## config.mk

```make
export PLATFORM = ihp-sg13g2
export DESIGN_NAME = lvt_wr_dispatch
export DESIGN_NICKNAME = d
export VERILOG_FILES = /design/src/rtl/lvt_wr_dispatch.sv
export SDC_FILE = /design/constraint.sdc
export NUM_CORES = 1
export LEC_CHECK = 0
export BUFFER_PORTS_ARGS = -buffer_cell sg13g2_buf_2
export CAP_MARGIN = 20
export CORE_MARGIN = 20
export CORE_UTILIZATION = 55
export CTS_CLUSTER_DIAMETER = 50
export DETAILED_ROUTE_END_ITERATION = 6
export GPL_TIMING_DRIVEN = 1
export PLACE_DENSITY = 0.76
export SYNTH_ARGS = -nofsm -noshare
export SYNTH_HDL_FRONTEND = slang
export SYNTH_SLANG_ARGS = --single-unit
```

## constraint.sdc

```tcl
create_clock -name clk -period 2.1 [get_ports clk]
set_clock_uncertainty 0.2 [all_clocks]
set_input_delay 0 -clock clk [delete_from_list [all_inputs] [get_ports clk]]
set_output_delay 0 -clock clk [all_outputs]
set_load 0.1 [all_outputs]
```

## src/rtl/lvt_wr_dispatch.sv

```systemverilog
// lvt_wr_dispatch: in-order write-request queue feeding the two write ports of lvt_bram.
// Each cycle it accepts one request and issues up to two, and it offers a pending-address lookup.
// Optional build macro LVT_WR_COALESCE_EN: when the two oldest entries share an address,
// only the newer one is issued and both are retired in the same cycle.
module lvt_wr_dispatch #(
  parameter int ADDR_W = 7,
  parameter int DATA_W = 32,
  parameter int DEPTH  = 8
) (
  input  logic                     clk,
  input  logic                     rst,
  input  logic                     in_valid,
  output logic                     in_ready,
  input  logic [ADDR_W-1:0]        in_addr,
  input  logic [DATA_W-1:0]        in_data,
  input  logic                     drain_en,
  output logic [ADDR_W-1:0]        wr0_addr,
  output logic [DATA_W-1:0]        wr0_data,
  output logic                     wr0_en,
  output logic [ADDR_W-1:0]        wr1_addr,
  output logic [DATA_W-1:0]        wr1_data,
  output logic                     wr1_en,
  input  logic [ADDR_W-1:0]        chk_addr,
  output logic                     chk_hit,
  output logic [$clog2(DEPTH):0]   count,
  output logic                     empty,
  output logic                     full
);

  localparam int PTR_W = $clog2(DEPTH);
  localparam int CNT_W = PTR_W + 1;

  logic [ADDR_W-1:0] q_addr [DEPTH];
  logic [DATA_W-1:0] q_data [DEPTH];

  logic [PTR_W-1:0]  rd_ptr;
  logic [PTR_W-1:0]  wr_ptr;
  logic [PTR_W-1:0]  nx_ptr;
  logic              push;
  logic [1:0]        pop_n;
  logic              same_addr;
  logic              issue0;
  logic              issue1;
  logic [ADDR_W-1:0] iss0_addr;
  logic [DATA_W-1:0] iss0_data;
  logic [ADDR_W-1:0] iss1_addr;
  logic [DATA_W-1:0] iss1_data;
  logic [PTR_W-1:0]  slot_ofs;

  assign full      = (count == CNT_W'(DEPTH));
  assign empty     = (count == '0);
  assign in_ready  = rst & ~full;
  assign push      = in_valid & in_ready;
  assign nx_ptr    = rd_ptr + PTR_W'(1);
  assign same_addr = (q_addr[rd_ptr] == q_addr[nx_ptr]);

  // Decide what leaves the queue this cycle, looking only at the two oldest entries.
  always_comb begin
    pop_n     = 2'd0;
    issue0    = 1'b0;
    issue1    = 1'b0;
    iss0_addr = q_addr[rd_ptr];
    iss0_data = q_data[rd_ptr];
    iss1_addr = q_addr[nx_ptr];
    iss1_data = q_data[nx_ptr];
    if (drain_en && !empty) begin
      issue0 = 1'b1;
      if (count == CNT_W'(1)) begin
        pop_n = 2'd1;
      end else if (!same_addr) begin
        issue1 = 1'b1;
        pop_n  = 2'd2;
      end else begin
`ifdef LVT_WR_COALESCE_EN
        iss0_addr = q_addr[nx_ptr];
        iss0_data = q_data[nx_ptr];
        pop_n     = 2'd2;
`else
        pop_n     = 2'd1;
`endif
      end
    end
  end

  // Pointer and occupancy bookkeeping; pointers wrap naturally at DEPTH.
  always_ff @(posedge clk or negedge rst) begin
    if (!rst) begin
      rd_ptr <= '0;
      wr_ptr <= '0;
      count  <= '0;
    end else begin
      if (push) wr_ptr <= wr_ptr + PTR_W'(1);
      rd_ptr <= rd_ptr + PTR_W'(pop_n);
      count  <= count + CNT_W'(push) - CNT_W'(pop_n);
    end
  end

  // Queue storage needs no reset because only slots inside head..tail are ever read as valid.
  always_ff @(posedge clk) begin
    if (push) begin
      q_addr[wr_ptr] <= in_addr;
      q_data[wr_ptr] <= in_data;
    end
  end

  // Registered write ports: enables reload every cycle, address/data hold while idle.
  always_ff @(posedge clk or negedge rst) begin
    if (!rst) begin
      wr0_en   <= 1'b0;
      wr0_addr <= '0;
      wr0_data <= '0;
      wr1_en   <= 1'b0;
      wr1_addr <= '0;
      wr1_data <= '0;
    end else begin
      wr0_en <= issue0;
      wr1_en <= issue1;
      if (issue0) begin
        wr0_addr <= iss0_addr;
        wr0_data <= iss0_data;
      end
      if (issue1) begin
        wr1_addr <= iss1_addr;
        wr1_data <= iss1_data;
      end
    end
  end

  // Pending-write lookup over the occupied slots and the in-flight port registers.
  always_comb begin
    chk_hit  = 1'b0;
    slot_ofs = '0;
    for (int i = 0; i < DEPTH; i++) begin
      slot_ofs = PTR_W'(i) - rd_ptr;
      if (({1'b0, slot_ofs} < count) && (q_addr[i] == chk_addr)) chk_hit = 1'b1;
    end
    if (wr0_en && (wr0_addr == chk_addr)) chk_hit = 1'b1;
    if (wr1_en && (wr1_addr == chk_addr)) chk_hit = 1'b1;
  end

endmodule

```

==> flow_metrics.env, run 1 <==
export IMPL_status="finished, violations left"
export IMPL_violations="fanout limit"
export IMPL_leakagePower_nw=1763
export IMPL_place_hpwl_mm=54.52
export IMPL_synthCells=1546
export IMPL_grt_ovfl_total=0
export IMPL_design_area_um2=47460
export IMPL_clock_latency_ns=0.40
export IMPL_htree_levels=4
export IMPL_layout_setup_ws_ns=0.01168
export IMPL_yosys_area_top_type="dfrbpq_1"
export IMPL_slew_viol_final=0
export IMPL_critical_path_arrival_ns=1.89
export IMPL_setup_tns_ns=0
export IMPL_cts_path_max_buffers=3
export IMPL_worstPathRequired_ns=1.90
export IMPL_grt_pass1_wl_mm=109.9
export IMPL_io_buffers=137
export IMPL_path_clk_slew_ns=0.02
export IMPL_layout_drive_gt1_share_pct=14.85
export IMPL_die_x_um=304.9
export IMPL_tap_cells=0
export IMPL_seq_area_frac_synth_pct=51.02
export IMPL_synth_area_per_cell_um2=24.97
export IMPL_place_ws_ns=-0.1721
export IMPL_cpPeakStageDelay_ns=0.23
export IMPL_row_count=69
export IMPL_layout_cells_non_filler=2196
export IMPL_first_global_vias=14370
export IMPL_hold_class="in -> reg"
export IMPL_fmax_ghz=0.4789
export IMPL_drt_wl_total_mm=73.20
export IMPL_critPathCaptureType="primary output"
export IMPL_crit_chain="buf_8 > and2_2 > buf_8 > xnor2_1 > buf_8 > nor2_2 > a221oi_1 > o21ai_1 > a221oi_1 > nand3_1 > buf_2 > buf_16"
export IMPL_finalHoldViolations=0
export IMPL_min_period_ns=2.088
export IMPL_dp_cells=2020
export IMPL_ys_seq_elements=402
export IMPL_synth_top_cell_area_share_pct=51.02
export IMPL_detail_route_wl_per_cell_um=33.34
export IMPL_clockRootBuffer="buf_8"
export IMPL_post_dp_cell_area_um2=42140
export IMPL_ys_flop_type="dfrbpq_1"
export IMPL_slew_headroom_pct=81.95
export IMPL_design_core_area_um2=68980
export IMPL_ant_nets=0
export IMPL_finalWeightedCongestion=0.5090
export IMPL_post_route_drc_count=0
export IMPL_path_max_fanout=8
export IMPL_antenna_cells=0
export IMPL_area_growth_pct=22.95
export IMPL_cts_buffers=76
export IMPL_cp_slowest_cell="dfrbpq_2"
export IMPL_mostFrequentLayoutCells="608 x mux2_1, 396 x dfrbpq_1, 312 x tiehi, 168 x buf_2, 150 x buf_1"
export IMPL_tritoncts="done"
export IMPL_hold_ws_ns=0.03463
export IMPL_grt_max_degree=17
export IMPL_ioPinCount=138
export IMPL_start_util_pct=55.96
export IMPL_powerDensity_nw_per_um2=861.0
export IMPL_fp_dieH_um=304.9
export IMPL_first_iter_violations=659
export IMPL_cap_violations=0
export IMPL_synth_cell_types=35
export IMPL_drv_fanout=1
export IMPL_via_count=13410
export IMPL_finalCritPeriodShare_pct=99.44
export IMPL_synth_warning_count=1
export IMPL_track_usage_pct=10.14
export IMPL_syn_cell_area_um2=38600
export IMPL_setup_viol=0
export IMPL_rsz0062_at_grt="yes"
export IMPL_critPathLaunchType="flop"
export IMPL_clock_sinks=402
export IMPL_nets=2217
export IMPL_ir_worst_vdd_mv=14.37
export IMPL_die_area_um2=92970
export IMPL_drt_vias_per_instance=6.105
export IMPL_power_total_mw=40.86
export IMPL_path_class="reg -> out"
export IMPL_tightest_slew_ns=0.4527
export IMPL_antenna_found_initial=0
export IMPL_crit_path_frequent_cell="buf_8"
export IMPL_firstDrtPassIters=4
export IMPL_finish_utilization_pct=68.80
export IMPL_final_common_cell="mux2_1"
export IMPL_synthTopCellsByArea="dfrbpq_1 51%, mux2_1 29%, mux4_1 7.5%, buf_1 2.1%, xor2_1 1.6%"
## repair_timing
action | in CTS | in global routing
hold buffers | 58 | 0
setup buffers | 3 | 8
endpoints found under the setup margin | 44 | 53
pin swaps | 2 | 7
gates resized for setup | 16 | 20
hold endpoints to repair | 384 | 0
## registers in the layout, indices dropped and copies added (netlist names)
register	count
q_data	256
count	4
q_addr	56
wr1_addr	7
wr_ptr	3
wr1_en	1
wr0_data	32
wr1_data	32
rd_ptr	3
wr0_en	1
wr0_addr	7
## cells in the mapped netlist (2+ instances only)
cell type / instances
a21o_1: 4
nor4_1: 17
a21oi_1: 16
o21ai_1: 20
or3_1: 3
buf_1: 110
buf_4: 18
mux2_2: 2
inv_1: 9
and2_1: 8
mux2_1: 608
nand3_1: 18
mux4_1: 76
a22oi_1: 10
xor2_1: 43
dfrbpq_1: 402
buf_8: 9
nand2b_1: 7
or2_1: 2
buf_16: 7
xnor2_1: 41
a221oi_1: 4
nor3_1: 12
nor2b_1: 5
buf_2: 35
inv_2: 4
nand2_1: 7
nand4_1: 15
nor2_1: 28
## logic make-up (layout without fill, tap and decap cells)
logic type                count (synthesis)  in the layout  share of synthesized area [%]
xor gates and xnor gates                 84             84                          3.159
AOI/OAI and AO/OA                        55             55                          1.447
buffers and inverters                   192            531                          5.142
other                                     1            312                        0.01880
muxes                                   686            686                          36.19
and+or+nand+nor                         126            126                          3.027
DFF                                     402            402                          51.02
## worst max-delay path, delay by kind of cell (launching register included)
kind,cells,cell delay [ns]
and+or+nand+nor,3,0.26
buffers and inverters,5,0.54
DFF,1,0.23
AOI/OAI and AO/OA,3,0.33
xor gates and xnor gates,1,0.14
## final cells by class
cell class	instances	area, um2
clock buffers	91	3975
clock inverters	16	112.5
fillers	2872	21520
inverters	13	79.83
multi-input cells	951	16970
flip-flops and latches	402	19700
tie cells	312	2264
repair buffers	411	4355
## routing by layer
metal	GRT usage, %	up-vias	wire length, um
Metal1	-	6973	-
Metal2	24.82	6238	39140
Metal3	16.55	192	32850
Metal4	0	4	1185
Metal5	0	-	28
## report_power, final
group | internal (mW) | switching, mW
clock | 6.08 | 2.57
combinational | 7.92 | 7.10
sequential | 15.4 | 1.78
## final timing paths
kind / from / depth (start not counted) / slack, ns / to
max reg2reg: rd_ptr[1]$_DFF_PN0_ / 11 / 0.03 / wr1_addr[4]$_DFFE_PN0P_
min: in_data[19] / 3 / 0.03 / q_data[3][19]$_DFFE_PP_
min reg2reg: wr1_data[2]$_DFFE_PN0P_ / 1 / 0.11 / wr1_data[2]$_DFFE_PN0P_
max in group asynchronous: rst / 6 / 0.61 / wr0_data[28]$_DFFE_PN0P_
max: rd_ptr[1]$_DFF_PN0_ / 12 / 0.01 / chk_hit
min in group asynchronous: rst / 3 / 0.19 / wr0_data[1]$_DFFE_PN0P_
No activity file was read; power rests on OpenSTA's default activity.
==> run 2, diff against run 1 <==
Settings changed: ABC_AREA from default to 1.
==> run 2 against run 1 <==
Against the previous run:
- the run ends with fanout limit, setup timing unresolved
- worst hold slack improved by 0.010 ns
- synthesized area rose by 0.51%
- clock power is 3.2% higher
- die area grew 0.44%
- synthesized cell count increased by 66%
- cell area increased by 3.4%
- sequential share of layout area is 1.4 points lower
- cell count up 51%
- critical path type is now reg -> reg
- largest cell class unchanged
==> flow_metrics.env, run 2 <==
export IMPL_first_iter_violations=1400
export IMPL_tightest_slew_ns=0.3748
export IMPL_die_x_um=305.6
export IMPL_layout_setup_ws_ns=-0.1416
export IMPL_ff2ff_path_depth=20
export IMPL_rsz0062_at_grt="yes"
export IMPL_grt_pass1_wl_mm=137.8
export IMPL_ant_nets=0
export IMPL_synthCells=2568
export IMPL_clockRootBuffer="buf_8"
export IMPL_post_route_drc_count=0
export IMPL_synthTopCellsByArea="dfrbpq_1 51%, nand2_1 11%, o21ai_1 9.4%, a22oi_1 5.6%, nand3_1 4.8%"
export IMPL_ir_worst_vdd_mv=23.22
export IMPL_path_max_fanout=8
export IMPL_finalHoldViolations=0
export IMPL_cts_path_max_buffers=3
export IMPL_crit_path_frequent_cell="nand2_2"
export IMPL_antenna_cells=0
export IMPL_cap_violations=0
export IMPL_clock_latency_ns=0.41
export IMPL_largest_reg_flops=256
export IMPL_cp_slowest_cell="dfrbpq_1"
export IMPL_top_register="q_data"
export IMPL_ioPinCount=138
export IMPL_design_core_area_um2=69110
export IMPL_path_class="reg -> reg"
export IMPL_ys_flop_type="dfrbpq_1"
export IMPL_critPathCaptureType="flop"
export IMPL_htree_levels=4
export IMPL_critical_path_arrival_ns=2.32
export IMPL_antenna_found_initial=0
export IMPL_design_area_um2=49070
export IMPL_finalWeightedCongestion=0.5168
export IMPL_drt_wl_total_mm=89.98
export IMPL_track_usage_pct=12.24
export IMPL_path_clk_slew_ns=0.02
export IMPL_min_period_ns=2.242
export IMPL_critPathTopFamily="simple AND/OR/NAND/NOR gates"
export IMPL_slew_headroom_pct=85.05
export IMPL_tap_cells=0
export IMPL_drt_vias_per_instance=6.243
export IMPL_setup_viol=32
export IMPL_yosysMostFrequentCell="nand2_1"
export IMPL_fmax_ghz=0.4461
export IMPL_cp_buffers_inverters=5
export IMPL_clock_sinks=402
export IMPL_mostFrequentLayoutCells="459 x nand2_1, 400 x o21ai_1, 396 x dfrbpq_1, 312 x tiehi, 301 x buf_1"
export IMPL_detail_route_wl_per_cell_um=27.07
export IMPL_die_area_um2=93390
export IMPL_drv_fanout=1
export IMPL_area_growth_pct=26.49
export IMPL_regToRegSetupSlack_ns=-0.14
export IMPL_reg_top3="q_data x256, q_addr x56"
export IMPL_final_common_cell="nand2_1"
export IMPL_seq_area_frac_synth_pct=50.77
export IMPL_row_count=69
export IMPL_nets=3341
export IMPL_firstDrtPassIters=5
export IMPL_setup_tns_ns=-1.761
export IMPL_tritoncts="done"
export IMPL_layout_drive_gt1_share_pct=16.79
export IMPL_reg2reg_from="rd_ptr[0]$_DFF_PN0_"
export IMPL_route_metal3_wl_mm=38.77
export IMPL_finalCritPeriodShare_pct=106.7
export IMPL_via_count=20750
export IMPL_hold_ws_ns=0.04492
export IMPL_status="finished, violations left"
export IMPL_ys_seq_elements=402
export IMPL_wl_metal4_mm=5.835
export IMPL_synth_area_per_cell_um2=15.11
export IMPL_worstPathRequired_ns=2.18
export IMPL_synth_top_cell_area_share_pct=50.77
export IMPL_place_hpwl_mm=66.58
export IMPL_yosys_area_top_type="dfrbpq_1"
export IMPL_synth_warning_count=1
export IMPL_syn_cell_area_um2=38800
export IMPL_cts_buffers=80
export IMPL_slew_viol_final=0
export IMPL_cpPeakStageDelay_ns=0.18
export IMPL_fp_dieH_um=305.6
export IMPL_hold_class="in -> async"
export IMPL_io_buffers=137
export IMPL_wl_metal2_mm=45.19
export IMPL_leakagePower_nw=1627
export IMPL_synth_cell_types=33
export IMPL_synth_common_cells="576 x nand2_1, 402 x dfrbpq_1, 400 x o21ai_1"
export IMPL_violations="fanout limit, setup timing"
export IMPL_rr_endpoint="count[2]$_DFF_PN0_"
export IMPL_powerDensity_nw_per_um2=833.6
export IMPL_critPathLaunchType="flop"
export IMPL_grt_max_degree=17
export IMPL_crit_chain="buf_8 > inv_8 > nand2_2 > buf_8 > o21ai_1 > nand2b_1 > nand2_2 > inv_2 > nand2_2 > nand2_2 > nand2_2 > nor2_2 > nand2_2 > nand2_2 > nand3_1 > nand2_2 > nand2_2 > o21ai_1 > buf_1 > xor2_1"
export IMPL_post_dp_cell_area_um2=43280
export IMPL_start_util_pct=56.14
export IMPL_first_global_vias=19890
export IMPL_grt_ovfl_total=0
==> run 2: cell count changes after synthesis, moves of 16 or more <==
cell / delta
buf_1: +70
nor2_2: +16
nand3_1: +187
mux2_1: -608
a22oi_1: +191
mux4_1: -76
a21oi_1: +37
nor2_1: +43
inv_1: +146
nor2b_1: +26
nand4_1: +28
o21ai_1: +380
nand2_2: +54
nand2_1: +569
==> run 2: metrics by stage <==
step,setup slack [ns],utilization [%],total power [mW],instances
final,-0.1416,71.01,40.91,3324
after global placement,-0.06514,62.63,30.24,3120
after global routing,-0.2544,71.01,42.71,3324
after floorplan,-0.4058,-,27.15,2879
after CTS,-0.01167,70.37,40.27,3304
after detailed placement,-0.1357,62.63,30.70,3120
==> run 2: repair_timing <==
item	in CTS	in global routing
resized for setup	42	48
hold buffers	43	0
pin swaps	14	22
setup buffers	26	22
endpoints found under the hold margin	349	0
endpoints found under the setup margin	48	82
==> run 2: kinds of logic after synthesis <==
family | synth area share (%)
and+or+nand+nor | 21.69
DFF | 50.77
xor gates and xnor gates | 2.545
AOI/OAI and AO/OA | 16.48
buffers and inverters | 8.499
other | 0.01871
==> run 2: power breakdown <==
part | internal, mW | switching [mW] | total, mW
clock | 6.21 | 2.72 | 8.93
sequential | 15.2 | 2.06 | 17.2
combinational | 5.18 | 9.56 | 14.7
total | 26.6 | 14.3 | 40.9
==> run 2: how the worst max path moves through the flow <==
| stage | to | slack, ns | depth (start not counted) | from |
|---|---|---|---|---|
| floorplan | count[3]$_DFF_PN0_ | -0.41 | 14 | count[1]$_DFF_PN0_ |
| global placement | wr1_data[15]$_DFFE_PN0P_ | -0.07 | 20 | rd_ptr[0]$_DFF_PN0_ |
| detailed placement | wr1_addr[6]$_DFFE_PN0P_ | -0.14 | 20 | rd_ptr[1]$_DFF_PN0_ |
| CTS | count[3]$_DFF_PN0_ | -0.01 | 21 | rd_ptr[0]$_DFF_PN0_ |
| global route | count[3]$_DFF_PN0_ | -0.25 | 22 | rd_ptr[0]$_DFF_PN0_ |
| finish | count[2]$_DFF_PN0_ | -0.14 | 20 | rd_ptr[0]$_DFF_PN0_ |
==> run 2: area by class of cell <==
class                      count  area, um2
clock buffer                  93       4044
clock inverter                22      170.6
fill                        3104      20030
inverter                     160      921.7
multi-input combinational   1758      16250
sequential                   402      19700
tie                          312       2264
timing repair buffer         577       5715
==> run 2: layer usage <==
layer   part of all wire (%)  global-route usage, %  vias up
Metal5                  0.21                      0        -
Metal4                   6.5                 0.5206       25
Metal1                     -                      -    10150
Metal2                    50                  30.64     9580
Metal3                    43                  19.03     1001
